===== config.mk =====
export PLATFORM = asap7
export DESIGN_NAME = adc_sample_avg_flat
export DESIGN_NICKNAME = d
export VERILOG_FILES = /design/src/rtl/adc_sample_avg_if.sv /design/src/rtl/adc_sample_avg.sv /design/src/flat_wrapper.sv
export SDC_FILE = /design/constraint.sdc
export NUM_CORES = 1
export LEC_CHECK = 0
export BUFFER_PORTS_ARGS = -buffer_cell BUFx2_ASAP7_75t_R
export CAP_MARGIN = 20
export CORE_MARGIN = 1
export CORE_UTILIZATION = 29
export CORNER = TC
export CTS_BUF_LIST = BUFx4_ASAP7_75t_R BUFx8_ASAP7_75t_R BUFx16f_ASAP7_75t_R
export DETAILED_ROUTE_END_ITERATION = 10
export PLACE_DENSITY_LB_ADDON = 0.05
export SETUP_SLACK_MARGIN = 40.0
export SLEW_MARGIN = 15
export SYNTH_ARGS = -nofsm -noshare
export SYNTH_HDL_FRONTEND = slang
export SYNTH_SLANG_ARGS = --single-unit

===== constraint.sdc =====
# times in ps, capacitances in fF
create_clock -name clk -period 520 [get_ports clk]
set_input_delay 52 -clock clk [delete_from_list [all_inputs] [get_ports clk]]
set_output_delay 52 -clock clk [all_outputs]
set_load 3 [all_outputs]

===== src/rtl/adc_sample_avg_if.sv =====
// -----------------------------------------------------------------------------
// adc_sample_avg_if
// Bundles the sample input strobe, the clear control and the averaged-output
// handshake of adc_sample_avg.
//   sample_valid / sample_data : one-cycle strobe with a signed ADC reading
//   clear                      : synchronous flush of accumulator, FIFO, flag
//   out_ready                  : consumer accepts out_data when out_valid=1
//   out_valid / out_data       : FIFO head is present / signed averaged value
//   fifo_count                 : current FIFO occupancy
//   overflow                   : sticky "average dropped on full FIFO" flag
// master = the side feeding samples and consuming averages, slave = the block.
// DATA_WIDTH and FIFO_DEPTH must match the parameters of the attached block.
// -----------------------------------------------------------------------------
interface adc_sample_avg_if #(
    parameter int DATA_WIDTH = 24,
    parameter int FIFO_DEPTH = 16
);
    logic                          sample_valid;
    logic [DATA_WIDTH-1:0]         sample_data;
    logic                          clear;
    logic                          out_ready;
    logic                          out_valid;
    logic [DATA_WIDTH-1:0]         out_data;
    logic [$clog2(FIFO_DEPTH):0]   fifo_count;
    logic                          overflow;

    modport master (
        output sample_valid, sample_data, clear, out_ready,
        input  out_valid, out_data, fifo_count, overflow
    );

    modport slave (
        input  sample_valid, sample_data, clear, out_ready,
        output out_valid, out_data, fifo_count, overflow
    );
endinterface


===== src/rtl/adc_sample_avg.sv =====
// -----------------------------------------------------------------------------
// adc_sample_avg
// Averages groups of 2^LOG2_AVG signed ADC samples (arithmetic shift, floor
// toward minus infinity) and queues the results in a first-word-fall-through
// FIFO of FIFO_DEPTH entries.
// Ports:
//   clk  : single clock, rising edge
//   rst  : asynchronous active-high reset
//   bus  : adc_sample_avg_if.slave (sample strobe, clear, output handshake,
//          fifo_count, sticky overflow)
// Parameters:
//   DATA_WIDTH : sample width (two's complement)
//   LOG2_AVG   : log2 of the group size, 0..8
//   FIFO_DEPTH : power of two, >= 2
// -----------------------------------------------------------------------------
module adc_sample_avg #(
    parameter int DATA_WIDTH = 24,
    parameter int LOG2_AVG   = 2,
    parameter int FIFO_DEPTH = 16
) (
    input  logic          clk,
    input  logic          rst,
    adc_sample_avg_if.slave bus
);
    localparam int ACC_W = DATA_WIDTH + LOG2_AVG;
    // A zero-width counter is not legal; with LOG2_AVG=0 the single bit
    // simply stays at zero and every sample is the last of its group.
    localparam int CNT_W = (LOG2_AVG > 0) ? LOG2_AVG : 1;
    localparam int PTR_W = $clog2(FIFO_DEPTH);
    localparam logic [CNT_W-1:0] CNT_LAST  = CNT_W'((1 << LOG2_AVG) - 1);
    localparam logic [PTR_W:0]   FIFO_FULL = (PTR_W+1)'(FIFO_DEPTH);

    typedef enum logic [0:0] {ST_ACCUM, ST_EMIT} state_t;

    // ------------------------------------------------------------------
    // Accumulator / group FSM
    // ------------------------------------------------------------------
    state_t                  state_reg, state_next;
    logic signed [ACC_W-1:0] acc_reg, acc_next;
    logic [CNT_W-1:0]        cnt_reg, cnt_next;
    logic [DATA_WIDTH-1:0]   result_reg, result_next;
    logic signed [ACC_W-1:0] sample_ext;
    logic signed [ACC_W-1:0] sum;
    logic                    push_req;

    // Size cast of a signed operand sign-extends; the accumulator is wide
    // enough for 2^LOG2_AVG full-scale samples so the sum never wraps.
    assign sample_ext = ACC_W'($signed(bus.sample_data));
    assign sum        = acc_reg + sample_ext;

    always_ff @(posedge clk or posedge rst) begin
        if (rst) begin
            state_reg  <= ST_ACCUM;
            acc_reg    <= '0;
            cnt_reg    <= '0;
            result_reg <= '0;
        end else begin
            state_reg  <= state_next;
            acc_reg    <= acc_next;
            cnt_reg    <= cnt_next;
            result_reg <= result_next;
        end
    end

    // EMIT lasts one cycle and only pushes result_reg. Sample handling is
    // identical in both states, so a strobe during EMIT starts the next
    // group (or, when it completes a group, immediately re-enters EMIT
    // with a new result while the old one is being pushed).
    always_comb begin
        state_next  = ST_ACCUM;
        acc_next    = acc_reg;
        cnt_next    = cnt_reg;
        result_next = result_reg;
        push_req    = (state_reg == ST_EMIT);

        if (bus.sample_valid) begin
            if (cnt_reg == CNT_LAST) begin
                result_next = DATA_WIDTH'(sum >>> LOG2_AVG);
                acc_next    = '0;
                cnt_next    = '0;
                state_next  = ST_EMIT;
            end else begin
                acc_next = sum;
                cnt_next = cnt_reg + 1'b1;
            end
        end

        // clear wins over the strobe and over any pending push
        if (bus.clear) begin
            state_next  = ST_ACCUM;
            acc_next    = '0;
            cnt_next    = '0;
            result_next = result_reg;
            push_req    = 1'b0;
        end
    end

    // ------------------------------------------------------------------
    // Output FIFO (first-word-fall-through)
    // ------------------------------------------------------------------
    logic [DATA_WIDTH-1:0] mem [FIFO_DEPTH];
    logic [PTR_W-1:0]      wr_ptr_reg, rd_ptr_reg;
    logic [PTR_W:0]        count_reg;
    logic                  overflow_reg;
    logic                  empty, full, pop, push_ok, drop;

    assign empty   = (count_reg == '0);
    assign full    = (count_reg == FIFO_FULL);
    assign pop     = !empty && bus.out_ready && !bus.clear;
    // A pop in the same cycle frees the slot, so a full FIFO still accepts.
    assign push_ok = push_req && (!full || pop);
    assign drop    = push_req && full && !pop;

    always_ff @(posedge clk or posedge rst) begin
        if (rst) begin
            wr_ptr_reg   <= '0;
            rd_ptr_reg   <= '0;
            count_reg    <= '0;
            overflow_reg <= 1'b0;
        end else if (bus.clear) begin
            wr_ptr_reg   <= '0;
            rd_ptr_reg   <= '0;
            count_reg    <= '0;
            overflow_reg <= 1'b0;
        end else begin
            if (push_ok) begin
                wr_ptr_reg <= wr_ptr_reg + 1'b1;
            end
            if (pop) begin
                rd_ptr_reg <= rd_ptr_reg + 1'b1;
            end
            case ({push_ok, pop})
                2'b10:   count_reg <= count_reg + 1'b1;
                2'b01:   count_reg <= count_reg - 1'b1;
                default: count_reg <= count_reg;
            endcase
            if (drop) begin
                overflow_reg <= 1'b1;
            end
        end
    end

    // Storage needs no reset: nothing is visible until count says so.
    // When full with a simultaneous pop, wr_ptr equals rd_ptr and the head
    // being popped is overwritten at the same edge it is consumed.
    always_ff @(posedge clk) begin
        if (push_ok) begin
            mem[wr_ptr_reg] <= result_reg;
        end
    end

    assign bus.out_valid  = !empty;
    assign bus.out_data   = empty ? '0 : mem[rd_ptr_reg];
    assign bus.fifo_count = count_reg;
    assign bus.overflow   = overflow_reg;
endmodule


===== src/flat_wrapper.sv =====
// flat-port wrapper written by rule: the top's interface ports become plain ports
module adc_sample_avg_flat 
#(
    parameter int DATA_WIDTH = 24,
    parameter int LOG2_AVG   = 2,
    parameter int FIFO_DEPTH = 16
)
  (clk, rst, bus_sample_valid, bus_sample_data, bus_clear, bus_out_ready, bus_out_valid, bus_out_data, bus_fifo_count, bus_overflow);
  adc_sample_avg_if #(.DATA_WIDTH(DATA_WIDTH), .FIFO_DEPTH(FIFO_DEPTH)) bus_i ();
  input  logic clk;
  input  logic rst;
  input wire logic [$bits(bus_i.sample_valid)-1:0] bus_sample_valid;
  input wire logic [$bits(bus_i.sample_data)-1:0] bus_sample_data;
  input wire logic [$bits(bus_i.clear)-1:0] bus_clear;
  input wire logic [$bits(bus_i.out_ready)-1:0] bus_out_ready;
  output wire logic [$bits(bus_i.out_valid)-1:0] bus_out_valid;
  output wire logic [$bits(bus_i.out_data)-1:0] bus_out_data;
  output wire logic [$bits(bus_i.fifo_count)-1:0] bus_fifo_count;
  output wire logic [$bits(bus_i.overflow)-1:0] bus_overflow;
  assign bus_i.sample_valid = bus_sample_valid;
  assign bus_i.sample_data = bus_sample_data;
  assign bus_i.clear = bus_clear;
  assign bus_i.out_ready = bus_out_ready;
  assign bus_out_valid = bus_i.out_valid;
  assign bus_out_data = bus_i.out_data;
  assign bus_fifo_count = bus_i.fifo_count;
  assign bus_overflow = bus_i.overflow;
  adc_sample_avg #(.DATA_WIDTH(DATA_WIDTH), .LOG2_AVG(LOG2_AVG), .FIFO_DEPTH(FIFO_DEPTH)) u_core (.clk(clk), .rst(rst), .bus(bus_i));
endmodule

===== asap7_excerpts/config.mk =====
# Some lines of asap7/config.mk
# A value set with ?= is a default, which the design's own settings replace.
export DONT_USE_CELLS          = *x1p*_ASAP7* *xp*_ASAP7*
export DONT_USE_CELLS          += SDF* ICG*
export PLACE_DENSITY ?= 0.60
export MIN_ROUTING_LAYER       ?= M2
export MIN_CLK_ROUTING_LAYER   ?= M4
export MAX_ROUTING_LAYER       ?= M7

===== asap7_excerpts/tech.lef =====
# Some lines of asap7/lef/asap7_tech_1x_201209.lef
LAYER M1
  TYPE ROUTING ;
  DIRECTION VERTICAL ;
  PITCH 0.036 ;
  WIDTH 0.018 ;
END M1
LAYER M2
  TYPE ROUTING ;
  DIRECTION HORIZONTAL ;
  WIDTH 0.018 ;
  PITCH 0.045 0.036 ;
END M2
LAYER M3
  TYPE ROUTING ;
  DIRECTION VERTICAL ;
  PITCH 0.036 ;
  WIDTH 0.018 ;
END M3
LAYER M4
  TYPE ROUTING ;
  DIRECTION HORIZONTAL ;
  PITCH 0.048 ;
  WIDTH 0.024 ;
END M4
LAYER M5
  TYPE ROUTING ;
  DIRECTION VERTICAL ;
  PITCH 0.048 ;
  WIDTH 0.024 ;
END M5
LAYER M6
  TYPE ROUTING ;
  DIRECTION HORIZONTAL ;
  PITCH 0.064 ;
  WIDTH 0.032 ;
END M6
LAYER M7
  TYPE ROUTING ;
  DIRECTION VERTICAL ;
  PITCH 0.064 ;
  WIDTH 0.032 ;
  TYPE ROUTING ;
  DIRECTION VERTICAL ;
END M7
# Some lines of asap7/lef/asap7sc7p5t_28_R_1x_220121a.lef
SITE asap7sc7p5t
  CLASS CORE ;
  SIZE 0.054 BY 0.270 ;
END asap7sc7p5t

===== asap7_excerpts/setRC.tcl =====
# Some lines of asap7/setRC.tcl
# Resistance in kohm and capacitance in fF, per um of wire. Final timing uses extracted values instead.
set_layer_rc -layer M2 -resistance 4.62311E-02 -capacitance 1.84542E-01
set_layer_rc -layer M3 -resistance 3.63251E-02 -capacitance 1.53955E-01
set_layer_rc -layer M4 -resistance 2.03083E-02 -capacitance 1.89434E-01
set_layer_rc -layer M5 -resistance 1.93005E-02 -capacitance 1.71593E-01
set_layer_rc -layer M6 -resistance 1.18619E-02 -capacitance 1.76146E-01
set_layer_rc -layer M7 -resistance 1.25311E-02 -capacitance 1.47030E-01
set_wire_rc -signal -resistance 3.23151E-02 -capacitance 1.73323E-01
set_wire_rc -clock -resistance 5.13971E-02 -capacitance 1.44549E-01

===== asap7_excerpts/cells.lib =====
/* Parts of the Liberty data used for synthesis and timing (excerpt, values as in the source).
   Cells: for some kinds of gate, the type with the most instances after synthesis of the first run.
   It also covers part of the worst setup path after layout of the first run. Some of that path's
   arcs have their delay table, with only the index points near the path's slews and loads. Of an
   arc's conditions, only those that set its delay on the path are kept. Further tables are
   examples, with their first few index points only. Units and nominal conditions, the same in each
   file, are given once. Other cells, attributes and tables are omitted. */
/* asap7/lib/NLDM/asap7sc7p5t_AO_RVT_TT_nldm_211120.lib.gz */
library (asap7sc7p5t_AO_RVT_TT_nldm_211120) {
  delay_model : table_lookup;
  capacitive_load_unit (1,ff);
  leakage_power_unit : "1pW";
  time_unit : "1ps";
  voltage_unit : "1V";
  nom_temperature : 25;
  nom_voltage : 0.7;
  operating_conditions (PVT_0P7V_25C) {
    process : 1;
    temperature : 25;
    voltage : 0.7;
  }
  power_lut_template (power_template_7x7_x1) {
    variable_1 : input_transition_time;
    variable_2 : total_output_net_capacitance;
  }
  cell (AOI21x1_ASAP7_75t_R) {
    area : 0.11664;
    leakage_power () {
      value : 126.959;
    }
    pin (Y) {
      direction : output;
      function : "(!A1 * !B) + (!A2 * !B)";
      internal_power () {
        related_pin : "B";
        when : "(!A1 * !A2)";
        rise_power (power_template_7x7_x1) {
          index_1 ("5, 10");
          index_2 ("0.36, 0.72");
          values ( \
            "0.253657, 0.257604", \
            "0.247912, 0.252821" \
          );
        }
      }
    }
    pin (A1) {
      direction : input;
      capacitance : 1.11252;
    }
    pin (A2) {
      direction : input;
      capacitance : 0.963289;
    }
    pin (B) {
      direction : input;
      capacitance : 1.13437;
    }
  }
}
/* asap7/lib/NLDM/asap7sc7p5t_INVBUF_RVT_TT_nldm_220122.lib.gz */
library (asap7sc7p5t_INVBUF_RVT_TT_nldm_211120) {
  lu_table_template (delay_template_7x7_x1) {
    variable_1 : input_net_transition;
    variable_2 : total_output_net_capacitance;
  }
  cell (BUFx24_ASAP7_75t_R) {
    area : 0.4374;
    pin (Y) {
      direction : output;
      function : "A";
      timing () {
        related_pin : "A";
        timing_sense : positive_unate;
        timing_type : combinational;
        cell_fall (delay_template_7x7_x1) {
          index_1 ("40, 80");
          index_2 ("46.08, 92.16");
          values ( \
            "45.5676, 54.557", \
            "57.3235, 66.4244" \
          );
        }
      }
    }
    pin (A) {
      direction : input;
      capacitance : 2.35026;
    }
  }
  cell (BUFx2_ASAP7_75t_R) {
    area : 0.0729;
    leakage_power () {
      value : 136.426;
    }
    pin (Y) {
      direction : output;
      function : "A";
    }
    pin (A) {
      direction : input;
      capacitance : 0.534279;
    }
  }
  cell (BUFx3_ASAP7_75t_R) {
    area : 0.08748;
    pin (Y) {
      direction : output;
      function : "A";
      timing () {
        related_pin : "A";
        timing_sense : positive_unate;
        timing_type : combinational;
        cell_fall (delay_template_7x7_x1) {
          index_1 ("10, 20");
          index_2 ("2.88, 5.76");
          values ( \
            "20.5664, 24.3236", \
            "24.2364, 27.9728" \
          );
        }
      }
    }
    pin (A) {
      direction : input;
      capacitance : 0.62959;
    }
  }
}
/* asap7/lib/NLDM/asap7sc7p5t_OA_RVT_TT_nldm_211120.lib.gz */
library (asap7sc7p5t_OA_RVT_TT_nldm_211120) {
  lu_table_template (delay_template_7x7_x1) {
    variable_1 : input_net_transition;
    variable_2 : total_output_net_capacitance;
  }
  cell (OA211x2_ASAP7_75t_R) {
    area : 0.11664;
    pin (Y) {
      direction : output;
      function : "(A1 * B * C) + (A2 * B * C)";
      timing () {
        related_pin : "C";
        timing_sense : positive_unate;
        timing_type : combinational;
        when : "(A1 * A2 * B)";
        cell_fall (delay_template_7x7_x1) {
          index_1 ("160, 320");
          index_2 ("1.44, 2.88");
          values ( \
            "86.499, 91.0953", \
            "118.42, 123.889" \
          );
        }
      }
    }
    pin (A1) {
      direction : input;
      capacitance : 0.488092;
    }
    pin (A2) {
      direction : input;
      capacitance : 0.516908;
    }
    pin (B) {
      direction : input;
      capacitance : 0.393812;
    }
    pin (C) {
      direction : input;
      capacitance : 0.404454;
    }
  }
  cell (OA21x2_ASAP7_75t_R) {
    area : 0.10206;
    pin (Y) {
      direction : output;
      function : "(A1 * B) + (A2 * B)";
      timing () {
        related_pin : "A2";
        timing_sense : positive_unate;
        timing_type : combinational;
        cell_fall (delay_template_7x7_x1) {
          index_1 ("20, 40");
          index_2 ("1.44, 2.88");
          values ( \
            "28.2634, 31.7266", \
            "34.282, 37.7652" \
          );
        }
      }
    }
    pin (A1) {
      direction : input;
      capacitance : 0.554684;
    }
    pin (A2) {
      direction : input;
      capacitance : 0.584891;
    }
    pin (B) {
      direction : input;
      capacitance : 0.572654;
    }
  }
}
/* asap7/lib/NLDM/asap7sc7p5t_SEQ_RVT_TT_nldm_220123.lib */
library (asap7sc7p5t_SEQ_RVT_TT_nldm_220123) {
  lu_table_template (delay_template_7x7) {
    variable_1 : input_net_transition;
    variable_2 : total_output_net_capacitance;
  }
  power_lut_template (passive_power_template_7x1) {
    variable_1 : input_transition_time;
  }
  cell (DFFASRHQNx1_ASAP7_75t_R) {
    area : 0.37908;
    pin (QN) {
      direction : output;
      function : "IQN";
      timing () {
        related_pin : "CLK";
        timing_sense : non_unate;
        timing_type : rising_edge;
        cell_fall (delay_template_7x7) {
          index_1 ("10, 20");
          index_2 ("1.44, 2.88, 5.76, 11.52");
          values ( \
            "59.8579, 68.9454, 82.3745, 103.994", \
            "63.2169, 72.3062, 85.7377, 107.359" \
          );
        }
      }
    }
    pin (CLK) {
      direction : input;
      capacitance : 0.462899;
    }
    pin (D) {
      direction : input;
      capacitance : 0.561679;
    }
    pin (RESETN) {
      direction : input;
      capacitance : 0.73979;
    }
    pin (SETN) {
      direction : input;
      capacitance : 1.07945;
    }
    ff (IQN,IQNN) {
      clear : "!SETN";
      clocked_on : "CLK";
      next_state : "!D";
      preset : "!RESETN";
    }
  }
  cell (DFFHQNx1_ASAP7_75t_R) {
    area : 0.2916;
    leakage_power () {
      value : 229.737;
    }
    pin (QN) {
      direction : output;
      function : "IQN";
    }
    pin (CLK) {
      direction : input;
      capacitance : 0.474736;
      internal_power () {
        when : "(!D * !QN)";
        fall_power (passive_power_template_7x1) {
          index_1 ("5, 10");
          values ( \
            "0.573837, 0.570405" \
          );
        }
      }
    }
    pin (D) {
      direction : input;
      capacitance : 0.558822;
    }
    ff (IQN,IQNN) {
      clocked_on : "CLK";
      next_state : "!D";
    }
  }
}
/* asap7/lib/NLDM/asap7sc7p5t_SIMPLE_RVT_TT_nldm_211120.lib.gz */
library (asap7sc7p5t_SIMPLE_RVT_TT_nldm_211120) {
  lu_table_template (delay_template_7x7_x1) {
    variable_1 : input_net_transition;
    variable_2 : total_output_net_capacitance;
  }
  cell (AND3x1_ASAP7_75t_R) {
    area : 0.08748;
    leakage_power () {
      value : 100.76;
    }
    pin (Y) {
      direction : output;
      function : "(A * B * C)";
      timing () {
        related_pin : "C";
        timing_sense : positive_unate;
        timing_type : combinational;
        cell_fall (delay_template_7x7_x1) {
          index_1 ("5, 10, 20, 40");
          index_2 ("0.72, 1.44, 2.88");
          values ( \
            "15.2217, 17.9227, 22.8361", \
            "17.0598, 19.7513, 24.6789", \
            "20.4921, 23.1757, 28.1149", \
            "25.9776, 28.7748, 33.8401" \
          );
        }
      }
    }
    pin (A) {
      direction : input;
      capacitance : 0.589755;
    }
    pin (B) {
      direction : input;
      capacitance : 0.553015;
    }
    pin (C) {
      direction : input;
      capacitance : 0.55229;
    }
  }
  cell (NAND2x1_ASAP7_75t_R) {
    area : 0.08748;
    leakage_power () {
      value : 91.2355;
    }
    pin (Y) {
      direction : output;
      function : "(!A) + (!B)";
    }
    pin (A) {
      direction : input;
      capacitance : 0.990183;
    }
    pin (B) {
      direction : input;
      capacitance : 0.990331;
    }
  }
  cell (OR3x1_ASAP7_75t_R) {
    area : 0.08748;
    pin (Y) {
      direction : output;
      function : "(A) + (B) + (C)";
      timing () {
        related_pin : "B";
        timing_sense : positive_unate;
        timing_type : combinational;
        cell_fall (delay_template_7x7_x1) {
          index_1 ("10, 20");
          index_2 ("0.72, 1.44, 2.88");
          values ( \
            "28.5706, 32.1562, 38.094", \
            "30.9661, 34.5532, 40.4876" \
          );
        }
      }
    }
    pin (A) {
      direction : input;
      capacitance : 0.591509;
    }
    pin (B) {
      direction : input;
      capacitance : 0.553062;
    }
    pin (C) {
      direction : input;
      capacitance : 0.553348;
    }
  }
}

# ---- Cells and area after synthesis of the first run, for the excerpt's cell types
# cell count area_um2
set synth_cell_usage {}
lappend synth_cell_usage {DFFHQNx1 384 111.974}
lappend synth_cell_usage {AOI21x1 373 43.507}
lappend synth_cell_usage {AND3x1 334 29.218}
lappend synth_cell_usage {BUFx2 222 16.184}
lappend synth_cell_usage {NAND2x1 136 11.897}
lappend synth_cell_usage {OA21x2 102 10.410}
lappend synth_cell_usage {OA211x2 85 9.914}
lappend synth_cell_usage {DFFASRHQNx1 67 25.398}
lappend synth_cell_usage {OR3x1 41 3.587}
lappend synth_cell_usage {BUFx3 22 1.925}
lappend synth_cell_usage {{types not in the excerpt (39)} 894 81.881}
lappend synth_cell_usage {total 2660 345.896}

# ---- Worst setup path after layout of the first run, arc by arc
# With extracted wires. A load is pins plus wire; the timer also models wire resistance, so a delay can differ from the table's value at that load.
dict set report layout_launch {
  path_kind {register to output}
  launch_clock_arrival_ps 103.3
}
# cell pins edges wire_delay_in_ps in_slew_ps load_cap_fF arc_delay_ps out_arrival_ps
set layout_path_arcs {}
lappend layout_path_arcs {DFFASRHQNx1 {CLK to QN} {rise to fall} 0.0 15.7 4.36 77.6 180.9}
lappend layout_path_arcs {BUFx24 {A to Y} {fall to fall} 0.3 49.8 86.96 44.6 225.7}
lappend layout_path_arcs {OA211x2 {C to Y} {fall to fall} 73.6 231.0 0.84 98.6 398.0}
lappend layout_path_arcs {OA21x2 {A2 to Y} {fall to fall} 0.1 20.4 1.07 27.5 425.5}
lappend layout_path_arcs {OR3x1 {B to Y} {fall to fall} 0.1 12.2 0.62 28.6 454.2}
lappend layout_path_arcs {AND3x1 {C to Y} {fall to fall} 0.0 13.9 1.80 22.1 476.4}
lappend layout_path_arcs {BUFx3 {A to Y} {fall to fall} 0.5 18.4 3.13 23.9 500.7}
dict set report layout_path_end {
  t_arrival_ps 501.0
  t_required_ps 468.0
  slack_ps -33.0
}

==> summary.txt, run 1 <==
Outcome
  • Run status: complete, but fails checks
  • Failing checks: setup timing

Critical path
  • Critical Path RT: 468 ps
  • Data arrival time of the worst path: 501 ps
  • Crit path largest cell delay: 99 ps
  • R2R cell count: 8
  • Maximum fanout along the worst path: 98
  • Worst path cell trace: BUFx24, OA211x2, OA21x2, OR3x1, AND3x1, BUFx3
  • Critical-path top delay cell: OA211x2
  • Crit-path leading delay family: compound AO/OA/AOI/OAI gates
  • R2R Path Start: u_core.bus.fifo_count[2]
  • R2r endpoint: u_core.mem[15][10]
  • Buffers & Inverters on Critical Path: 2
  • Startpoint types: flip-flop
  • Worst setup EP type: output port
  • Setup Crit Path Kind: flip-flop to output port
  • CP Depth: 6
  • Reg2Reg Setup Slack: 92 ps

STA
  • RSZ-0062 raised after global routing: yes
  • Final WS setup: -33.0 ps
  • Slew margin rel.: 26.0%
  • Final Critical Period: 553 ps
  • Hold WS: 10.3 ps
  • Final setup fails: 17
  • Fin crit share: 106%
  • Max Slew Vio Count: 0
  • Final hold vios: 0
  • F_max: 1810 MHz
  • Least-Margin Pin Slew: 237 ps
  • Worst Clk Skew: 13.0 ps

Synthesis
  • Ys async rst share: 14.9%
  • Main synth FF type: DFFHQNx1
  • Yosys warning total: 1
  • Synth Cell Area: 346 µm²
  • Post-synth cell types: 49
  • #FFs+latches synth: 451
  • Post-Syn Instances: 2660
  • Mapped Avg Cell Area: 0.130 µm²
  • Seq/Total Area, Yosys: 39.7%

Clocking
  • CTS tree: built
  • Worst-Skew Late Latency: 105 ps
  • CTS Buf Count: 29
  • Clock transition at path regs: 18 ps
  • CTS root buffer: BUFx8
  • TritonCTS Sinks: 451
  • Clk buf depth: 3
  • H-tree levels: 1

Floorplan
  • Die H: 36.5 µm
  • IO Pins: 60
  • Area of the core: 1180 µm²
  • Die area: 1330 µm²
  • Initial cell density of the core: 29.2%
  • Die Span X: 36.5 µm
  • Std-Cell Rows: 127

Placement
  • Input/output buffers: 59
  • Gpl congestion: 0.543
  • DPL Wire Length: 6310 µm
  • Place WS: 100 ps

Final layout
  • Share of layout cells above drive strength 1: 30.5%
  • Diodes inserted: 0
  • Max reg flops: 384
  • # nets final: 2729
  • P&R area growth vs syn: 7.71%
  • Number of fill cells in the layout: 5497

Pwr
  • Leakage power: 383 nW
  • Sw Ratio: 35.4%
  • Overall power: 2.97 mW
  • Internal: 1.92 mW
  • Maximum vdd drop: 2.88 mV
  • Combinational power share: 31.8%
  • Switching power: 1.05 mW
  • Clock power share: 26.9%
  • Pwr per Cell Area: 7970 nW/µm²
  • Sequential share of power: 41.3%

Routing
  • DR vias: 24665
  • Drt initial violations: 375
  • WL per Instance: 3.51 µm
  • Routed Antenna Nets: 0
  • # DRC: 0
  • Router iterations before antenna repair: 4
  • Vias per cell: 8.14
  • Total Wirelength: 10600 µm

Worst hold path
  • Hold depth: 4
  • Worst Hold End: u_core.bus.overflow
  • HP Start: bus_clear
  • Hold Crit Class: input port to flip-flop

GRT
  • Vias in the first global route: 22287
  • First-pass GRT wire length: 15000 µm
  • Grt ovf: 0
  • Largest net degree at the start of global routing: 99
  • Total GRT Usage: 9.24%

Flow run
  • Number of max-cap violations: 0
==> per-stage QoR <==
stage          std cells  util (%)  setup TNS, ps  instance area [µm²]
2_1_floorplan       2726         -              0                  349
3_3_place_gp        2926      29.7              0                  351
3_5_place_dp        2926      29.7              0                  351
4_1_cts             3022      31.3              0                  371
5_1_grt             3031      31.5           -835                  373
6_report            3031      31.5           -368                  373
==> how the worst max path moves through the flow <==
stage	slack (ps)	start	to
2_1_floorplan	143	u_core.bus.fifo_count[2]	u_core.bus.fifo_count[3]
3_3_place_gp	96	u_core.rd_ptr_reg[0]	bus_out_data[21]
3_5_place_dp	100	u_core.rd_ptr_reg[0]	bus_out_data[6]
4_1_cts	11	u_core.rd_ptr_reg[0]	bus_out_data[5]
5_1_grt	-59	u_core.rd_ptr_reg[1]	bus_out_data[3]
6_report	-33	u_core.rd_ptr_reg[1]	bus_out_data[17]
==> cells by family (layout without fill, tap and decap cells) <==
| family | Yosys count | count (layout) | synth area share, % |
|---|---|---|---|
| other | 1 | 67 | 0.0126 |
| flip-flops | 451 | 451 | 39.7 |
| AO/OA/AOI/OAI | 902 | 902 | 28.0 |
| AND/OR/NAND/NOR | 849 | 849 | 21.7 |
| buffers and inverters | 382 | 369 | 7.16 |
| adder cells (fa/ha/maj) | 14 | 14 | 0.573 |
| XOR/XNOR | 61 | 61 | 2.84 |
==> cells in the final DEF (no fill, tap or decap), types with 67 or more instances in the layout <==
cell type	instances
INVx1	114
AOI21x1	373
NAND2x1	136
AND3x1	326
BUFx3	79
TIEHIx1	67
AO21x1	285
DFFHQNx1	384
OA21x2	102
AND2x2	272
DFFASRHQNx1	67
OA211x2	85
==> what timing repair did <==
action	CTS	global route
gates cloned	15	2
setup endpoints to repair	24	24
setup buffers	14	7
hold endpoints to repair	41	0
gates resized for setup	112	16
pin swaps	14	7
hold buffers	21	0
==> power groups by stage <==
stage	Sequential [mW]	Clock, mW	Combinational [mW]
final	1.23	0.799	0.944
after global routing	1.24	0.844	0.989
after CTS	1.23	0.815	0.931
after detailed placement	1.26	0	0.772
after global placement	1.26	0	0.772
after floorplan	1.13	0	0.699
==> layer usage <==
metal	GRT usage (%)	up-vias	routed length, µm
M7	0	-	0
M6	0	0	0
M5	1.10	0	183
M4	1.42	112	546
M3	19.6	952	5300
M2	22.4	14521	4600
M1	-	9080	-
==> cells in the mapped netlist (21+ instances only) <==
| master | instances | share of area [%] |
|---|---|---|
| BUFx3 | 22 | 0.56 |
| DFFHQNx1 | 384 | 32 |
| OAI21x1 | 21 | 0.71 |
| OA211x2 | 85 | 2.9 |
| OA21x2 | 102 | 3.0 |
| XNOR2x2 | 47 | 2.2 |
| OR3x1 | 41 | 1.0 |
| AND2x2 | 278 | 7.0 |
| AND3x1 | 334 | 8.4 |
| BUFx2 | 222 | 4.7 |
| AO21x1 | 285 | 7.2 |
| NAND2x1 | 136 | 3.4 |
| AOI21x1 | 373 | 13 |
| DFFASRHQNx1 | 67 | 7.3 |
| INVx1 | 128 | 1.6 |
==> layout make-up <==
type	count	area, µm²	share of cell area, %
multi-input combinational	1826	184	49.5
sequential	451	137	36.9
timing repair buffer	190	21.4	5.74
clock buffer	38	10.1	2.70
tap	318	9.27	2.49
inverter	132	6.23	1.67
tie	67	2.93	0.787
clock inverter	8	0.802	0.215
timing repair inverter	1	0.0875	0.0235
==> worst min-delay path, stage by stage <==
cell and delay, ps:
BUFx2 13, BUFx2 17, BUFx3 33, AOI21x1 14
Power figures use the tool's default switching activity.
==> run 2: changes to the inputs <==
Settings changed: CAP_MARGIN 20 to default, CORE_UTILIZATION 29 to 60, GPL_ROUTABILITY_DRIVEN from default to 0.
==> run 2 against run 1 <==
Net effect: the run ends with hold timing unresolved; non-clock buffer count down 32; clock power decreased by 8.5%; worst hold slack worse by 10 ps; register-to-register slack better by 11 ps; fmax is 9.8% higher; worst setup slack gained 49 ps; utilization rose by 33 points; count of clock-buffer cells in the layout fell by 12; critical endpoint is now bus_out_data[8]; sequential cell count unchanged; routed wire length decreased by 22%; first-iteration DRC count rose by 67%.
==> summary.txt, run 2 (same netlist as run 1, synthesis figures left out) <==
STA
  • Max Slew Vio Count: 0
  • Least-Margin Pin Slew: 269 ps
  • Final setup TNS: 0 ps
  • Final Critical Period: 504 ps
  • Worst Clk Skew: 12.6 ps
  • Final setup fails: 0
  • Hold WS: -0.0812 ps
  • Final hold vios: 1
  • F_max: 1990 MHz
  • Fin crit share: 96.8%
  • RSZ-0062 raised after global routing: yes
  • Slew margin rel.: 16.0%

GRT
  • Vias in the first global route: 21660
  • Total GRT Usage: 14.1%
  • Largest net degree at the start of global routing: 99
  • Grt ovf: 0
  • First-pass GRT wire length: 12300 µm

Clocking
  • CTS Buf Count: 25
  • TritonCTS Sinks: 451
  • Clock transition at path regs: 19 ps
  • CTS root buffer: BUFx8
  • Worst-Skew Late Latency: 99 ps
  • H-tree levels: 1
  • Clk buf depth: 3
  • CTS tree: built

Placement
  • Input/output buffers: 59
  • DPL Wire Length: 5030 µm
  • Area after DPL: 345 µm²

Routing
  • # DRC: 0
  • Router iterations before antenna repair: 4
  • DR vias: 24575
  • Routed Antenna Nets: 0
  • Vias per cell: 8.61
  • Drt initial violations: 626
  • WL per Instance: 2.92 µm
  • Total Wirelength: 8340 µm

Pwr
  • Leakage power: 379 nW
  • Pwr per Cell Area: 7710 nW/µm²
  • Maximum vdd drop: 3.23 mV

Critical path
  • R2r endpoint: u_core.mem[15][16]
  • Worst setup EP type: output port
  • Reg2Reg Setup Slack: 102 ps
  • Critical Path RT: 468 ps
  • R2R Path Start: u_core.bus.fifo_count[2]
  • R2R cell count: 8
  • Setup Crit Path Kind: flip-flop to output port
  • Critical-path top delay cell: DFFASRHQNx1
  • Startpoint types: flip-flop
  • Crit-path leading delay family: compound AO/OA/AOI/OAI gates
  • Buffers & Inverters on Critical Path: 3
  • Crit path largest cell delay: 65 ps
  • Maximum fanout along the worst path: 73
  • Worst path cell trace: BUFx6f, AO21x1, AO21x1, OA211x2, INVx1, AND3x1, BUFx3
  • Data arrival time of the worst path: 452 ps
  • CP most frequent cell: AO21x1

Final layout
  • Most common cell after layout, fill and taps aside: DFFHQNx1
  • Number of fill cells in the layout: 2973
  • Share of layout cells above drive strength 1: 29.3%
  • Design Area, Final: 365 µm²
  • Diodes inserted: 0
  • # nets final: 2692
  • Commonest cells after routing, fill and taps aside: DFFHQNx1 (384), AOI21x1 (373), AND3x1 (333)
  • P&R area growth vs syn: 5.48%
  • Max reg flops: 384

Floorplan
  • Die area: 677 µm²
  • Die H: 26.0 µm
  • Die Span X: 26.0 µm
  • Std-Cell Rows: 88
  • Initial cell density of the core: 60.7%
  • IO Pins: 60
  • Area of the core: 570 µm²

Worst hold path
  • Hold Crit Class: input port to async pin

Outcome
  • Run status: complete, but fails checks
  • Failing checks: hold timing

Flow run
  • Number of max-cap violations: 0
[run 2: changes by cell type in the layout (fill, tap and decap cells not counted), sizes merged]
cell / delta
CKINVDC: +1
BUF: -44
INV: +9
[run 2: worst register-to-register path, stage delays in order (launching register included)]
cell and delay, ps:
DFFASRHQNx1 77, AND4x2 33, AND2x2 22, AO21x2 31, OR2x2 34, OR3x2 45, OR3x2 83, AND2x2 55
AOI21x1 14
[run 2: worst max path at each step]
| stage | startpoint | to | slack (ps) | cells after the start |
|---|---|---|---|---|
| finish | u_core.rd_ptr_reg[2] | bus_out_data[8] | 16 | 7 |
| CTS | u_core.rd_ptr_reg[0] | bus_out_data[3] | 39 | 10 |
| floorplan | u_core.bus.fifo_count[2] | u_core.bus.fifo_count[3] | 143 | 11 |
| detailed placement | u_core.rd_ptr_reg[0] | bus_out_data[20] | 91 | 9 |
| global placement | u_core.rd_ptr_reg[0] | bus_out_data[20] | 89 | 9 |
| global route | u_core.rd_ptr_reg[2] | bus_out_data[3] | 17 | 7 |
[run 2: routing by layer]
layer / track usage [%] / part of all wire, % / wire [µm] / vias to the layer above
M4: 1.82 / 9.5 / 792 / 89
M3: 30.5 / 52 / 4310 / 1580
M6: 0 / 0 / 0 / 0
M5: 1.33 / 1.3 / 112 / 0
M1: - / - / - / 9008
M2: 34.6 / 37 / 3120 / 13898
M7: 0 / 0 / 0 / -
[run 2: area by class of cell]
type | count | area (µm²) | share of cell area, %
flip-flops and latches | 451 | 137 | 37.7
inverters | 132 | 6.09 | 1.67
well taps | 176 | 5.13 | 1.41
clock inverters | 19 | 2.17 | 0.595
tie cells | 67 | 2.93 | 0.803
multi-input cells | 1826 | 184 | 50.6
repair buffers | 158 | 18.8 | 5.16
clock buffers | 26 | 7.90 | 2.17
[run 2: where the power goes]
part	internal [mW]	switching (mW)
clock network	0.343	0.388
registers	1.06	0.156
logic	0.409	0.456
total	1.81	1.00
[run 2: what timing repair did]
action                     CTS  global route
gates cloned                 4            13
setup endpoints to repair   24            24
pin swaps                   14            19
gates resized for setup     28            48
hold buffers                 6             0
setup buffers                5            15
hold endpoints to repair    12             0
[run 2: stage by stage]
step                      power, mW  hold slack, ps  instances  utilization, %  worst slack [ps]
after floorplan                1.83            50.2       2726               -               143
after global placement         1.96            51.3       2764            60.5              89.2
after detailed placement       1.96            51.8       2764            60.5              90.9
after CTS                      2.72            3.38       2824            62.9              39.4
after global routing           2.88            2.43       2855            64.0              16.7
final                          2.81         -0.0812       2855            64.0              16.4
==> run 3: changes to the inputs <==
Clock period 520 ps to 590 ps, I/O delays scaled along.
==> run 3 against run 2 <==
Net effect: the run now ends clean; routed wire length is 7.4% lower; via count is 3.2% lower; critical path depth is 2 higher; first-iteration DRC count is 28% lower; sequential power is 11% lower; final cell count is 1.4% lower; global-route usage is 0.55 points lower; non-clock buffer count is 43 lower; critical path type unchanged; highest routed layer unchanged.
==> summary.txt, run 3 (same netlist as run 1, synthesis figures left out) <==
Floorplan
  • Area of the core: 570 µm²
  • Die H: 26.0 µm
  • Std-Cell Rows: 88
  • Initial cell density of the core: 60.7%
  • IO Pins: 60
  • Die area: 677 µm²
  • Die Span X: 26.0 µm

STA
  • Final setup TNS: 0 ps
  • Final setup fails: 0
  • Fin crit share: 93.7%
  • Least-Margin Pin Slew: 267 ps
  • Final hold vios: 0
  • Max Slew Vio Count: 0
  • F_max: 1810 MHz
  • Worst Clk Skew: 11.2 ps
  • RSZ-0062 raised after global routing: no
  • Final Critical Period: 553 ps
  • Hold WS: 5.36 ps
  • Slew margin rel.: 16.4%

Critical path
  • Critical-path top delay cell: AND2x2
  • CP Depth: 9
  • Setup Crit Path Kind: flip-flop to output port
  • Crit-path leading delay family: simple AND/OR/NAND/NOR gates
  • Maximum fanout along the worst path: 102
  • Reg2Reg Setup Slack: 132 ps
  • Crit path largest cell delay: 64 ps
  • R2R cell count: 9
  • Data arrival time of the worst path: 494 ps
  • Startpoint types: flip-flop
  • Buffers & Inverters on Critical Path: 3
  • Worst path cell trace: BUFx6f, BUFx6f, AND2x2, AO21x1, AO21x1, AOI21x1, OR3x1, AND3x1, BUFx2
  • Worst setup EP type: output port
  • Critical Path RT: 531 ps

Clocking
  • CTS root buffer: BUFx8
  • Worst-Skew Late Latency: 101 ps
  • TritonCTS Sinks: 451
  • H-tree levels: 1
  • CTS Buf Count: 26
  • CTS tree: built
  • Clk buf depth: 3
  • Clock transition at path regs: 17 ps

Routing
  • Vias per cell: 8.45
  • Routed Antenna Nets: 0
  • WL per Instance: 2.74 µm
  • Drt initial violations: 448
  • DR vias: 23792
  • Total Wirelength: 7730 µm
  • Router iterations before antenna repair: 5
  • # DRC: 0

Pwr
  • Switching power: 0.837 mW
  • Pwr per Cell Area: 6670 nW/µm²
  • Leakage power: 356 nW
  • Sw Ratio: 35.3%
  • Clock power share: 28.1%
  • Internal: 1.54 mW
  • Sequential share of power: 45.3%
  • Combinational power share: 26.6%
  • Maximum vdd drop: 3.26 mV

Placement
  • Input/output buffers: 59
  • DPL Wire Length: 4970 µm

Final layout
  • P&R area growth vs syn: 2.79%
  • Share of layout cells above drive strength 1: 27.9%
  • Util after Layout: 62.4%
  • # nets final: 2650
  • Max reg flops: 384
  • Diodes inserted: 0
  • Commonest cells after routing, fill and taps aside: DFFHQNx1 (384), AOI21x1 (373), AND3x1 (334)
  • Most common cell after layout, fill and taps aside: DFFHQNx1

GRT
  • First-pass GRT wire length: 11900 µm
  • Vias in the first global route: 21623
  • Total GRT Usage: 13.6%
  • Largest net degree at the start of global routing: 143
  • Grt ovf: 0

Worst hold path
  • Hold Crit Class: input port to flip-flop
  • Hold depth: 2

Flow run
  • Number of max-cap violations: 0

Outcome
  • Run status: completed
[run 3: final timing paths]
path                                            endpoint                      from
worst min-delay path                 u_core.bus.overflow                 bus_clear
max in group asynchronous             u_core.acc_reg[16]                       rst
min in group asynchronous       u_core.bus.fifo_count[1]                       rst
worst max-delay path                    bus_out_data[20]      u_core.rd_ptr_reg[0]
worst max register to register          u_core.mem[9][8]  u_core.bus.fifo_count[2]
worst min register to register         u_core.mem[14][1]         u_core.mem[14][1]
[run 3: metrics by stage]
| step | area, µm² | instances | worst slack [ps] | power [mW] |
|---|---|---|---|---|
| detailed placement | 344 | 2763 | 101 | 1.73 |
| global placement | 344 | 2763 | 107 | 1.73 |
| finish | 356 | 2815 | 37.1 | 2.37 |
| CTS | 355 | 2814 | 42.1 | 2.37 |
| global route | 356 | 2815 | 47.1 | 2.43 |
| floorplan | 349 | 2726 | 213 | 1.61 |
[run 3: final cells by class]
cell class / count / area (µm²)
fillers: 2935 / 214
multi-input cells: 1826 / 184
flip-flops and latches: 451 / 137
repair buffers: 115 / 9.62
clock buffers: 35 / 9.11
inverters: 132 / 5.98
well taps: 176 / 5.13
tie cells: 67 / 2.93
clock inverters: 13 / 1.56
[run 3: power groups by stage]
stage | combinational (mW) | clock, mW | sequential (mW)
2_1_floorplan | 0.616 | 0 | 0.993
3_3_place_gp | 0.621 | 0 | 1.10
3_5_place_dp | 0.625 | 0 | 1.10
4_1_cts | 0.627 | 0.669 | 1.08
5_1_grt | 0.656 | 0.694 | 1.08
6_report | 0.630 | 0.666 | 1.08
[run 3: metal layers]
| layer | share of wire (%) | global-route usage (%) | routed length [µm] |
|---|---|---|---|
| M7 | 0 | 0 | 0 |
| M6 | 0 | 0 | 0 |
| M5 | 1.5 | 1.63 | 115 |
| M4 | 9.3 | 1.95 | 720 |
| M3 | 51 | 28.8 | 3910 |
| M2 | 39 | 33.3 | 2980 |
[run 3: repair_timing]
item	4_1_cts	5_1_grt
endpoints found under the setup margin	19	22
hold endpoints to repair	5	0
hold buffers	3	0
gates cloned	0	0
setup buffers	0	1
gates resized for setup	2	6
pin swaps	0	1
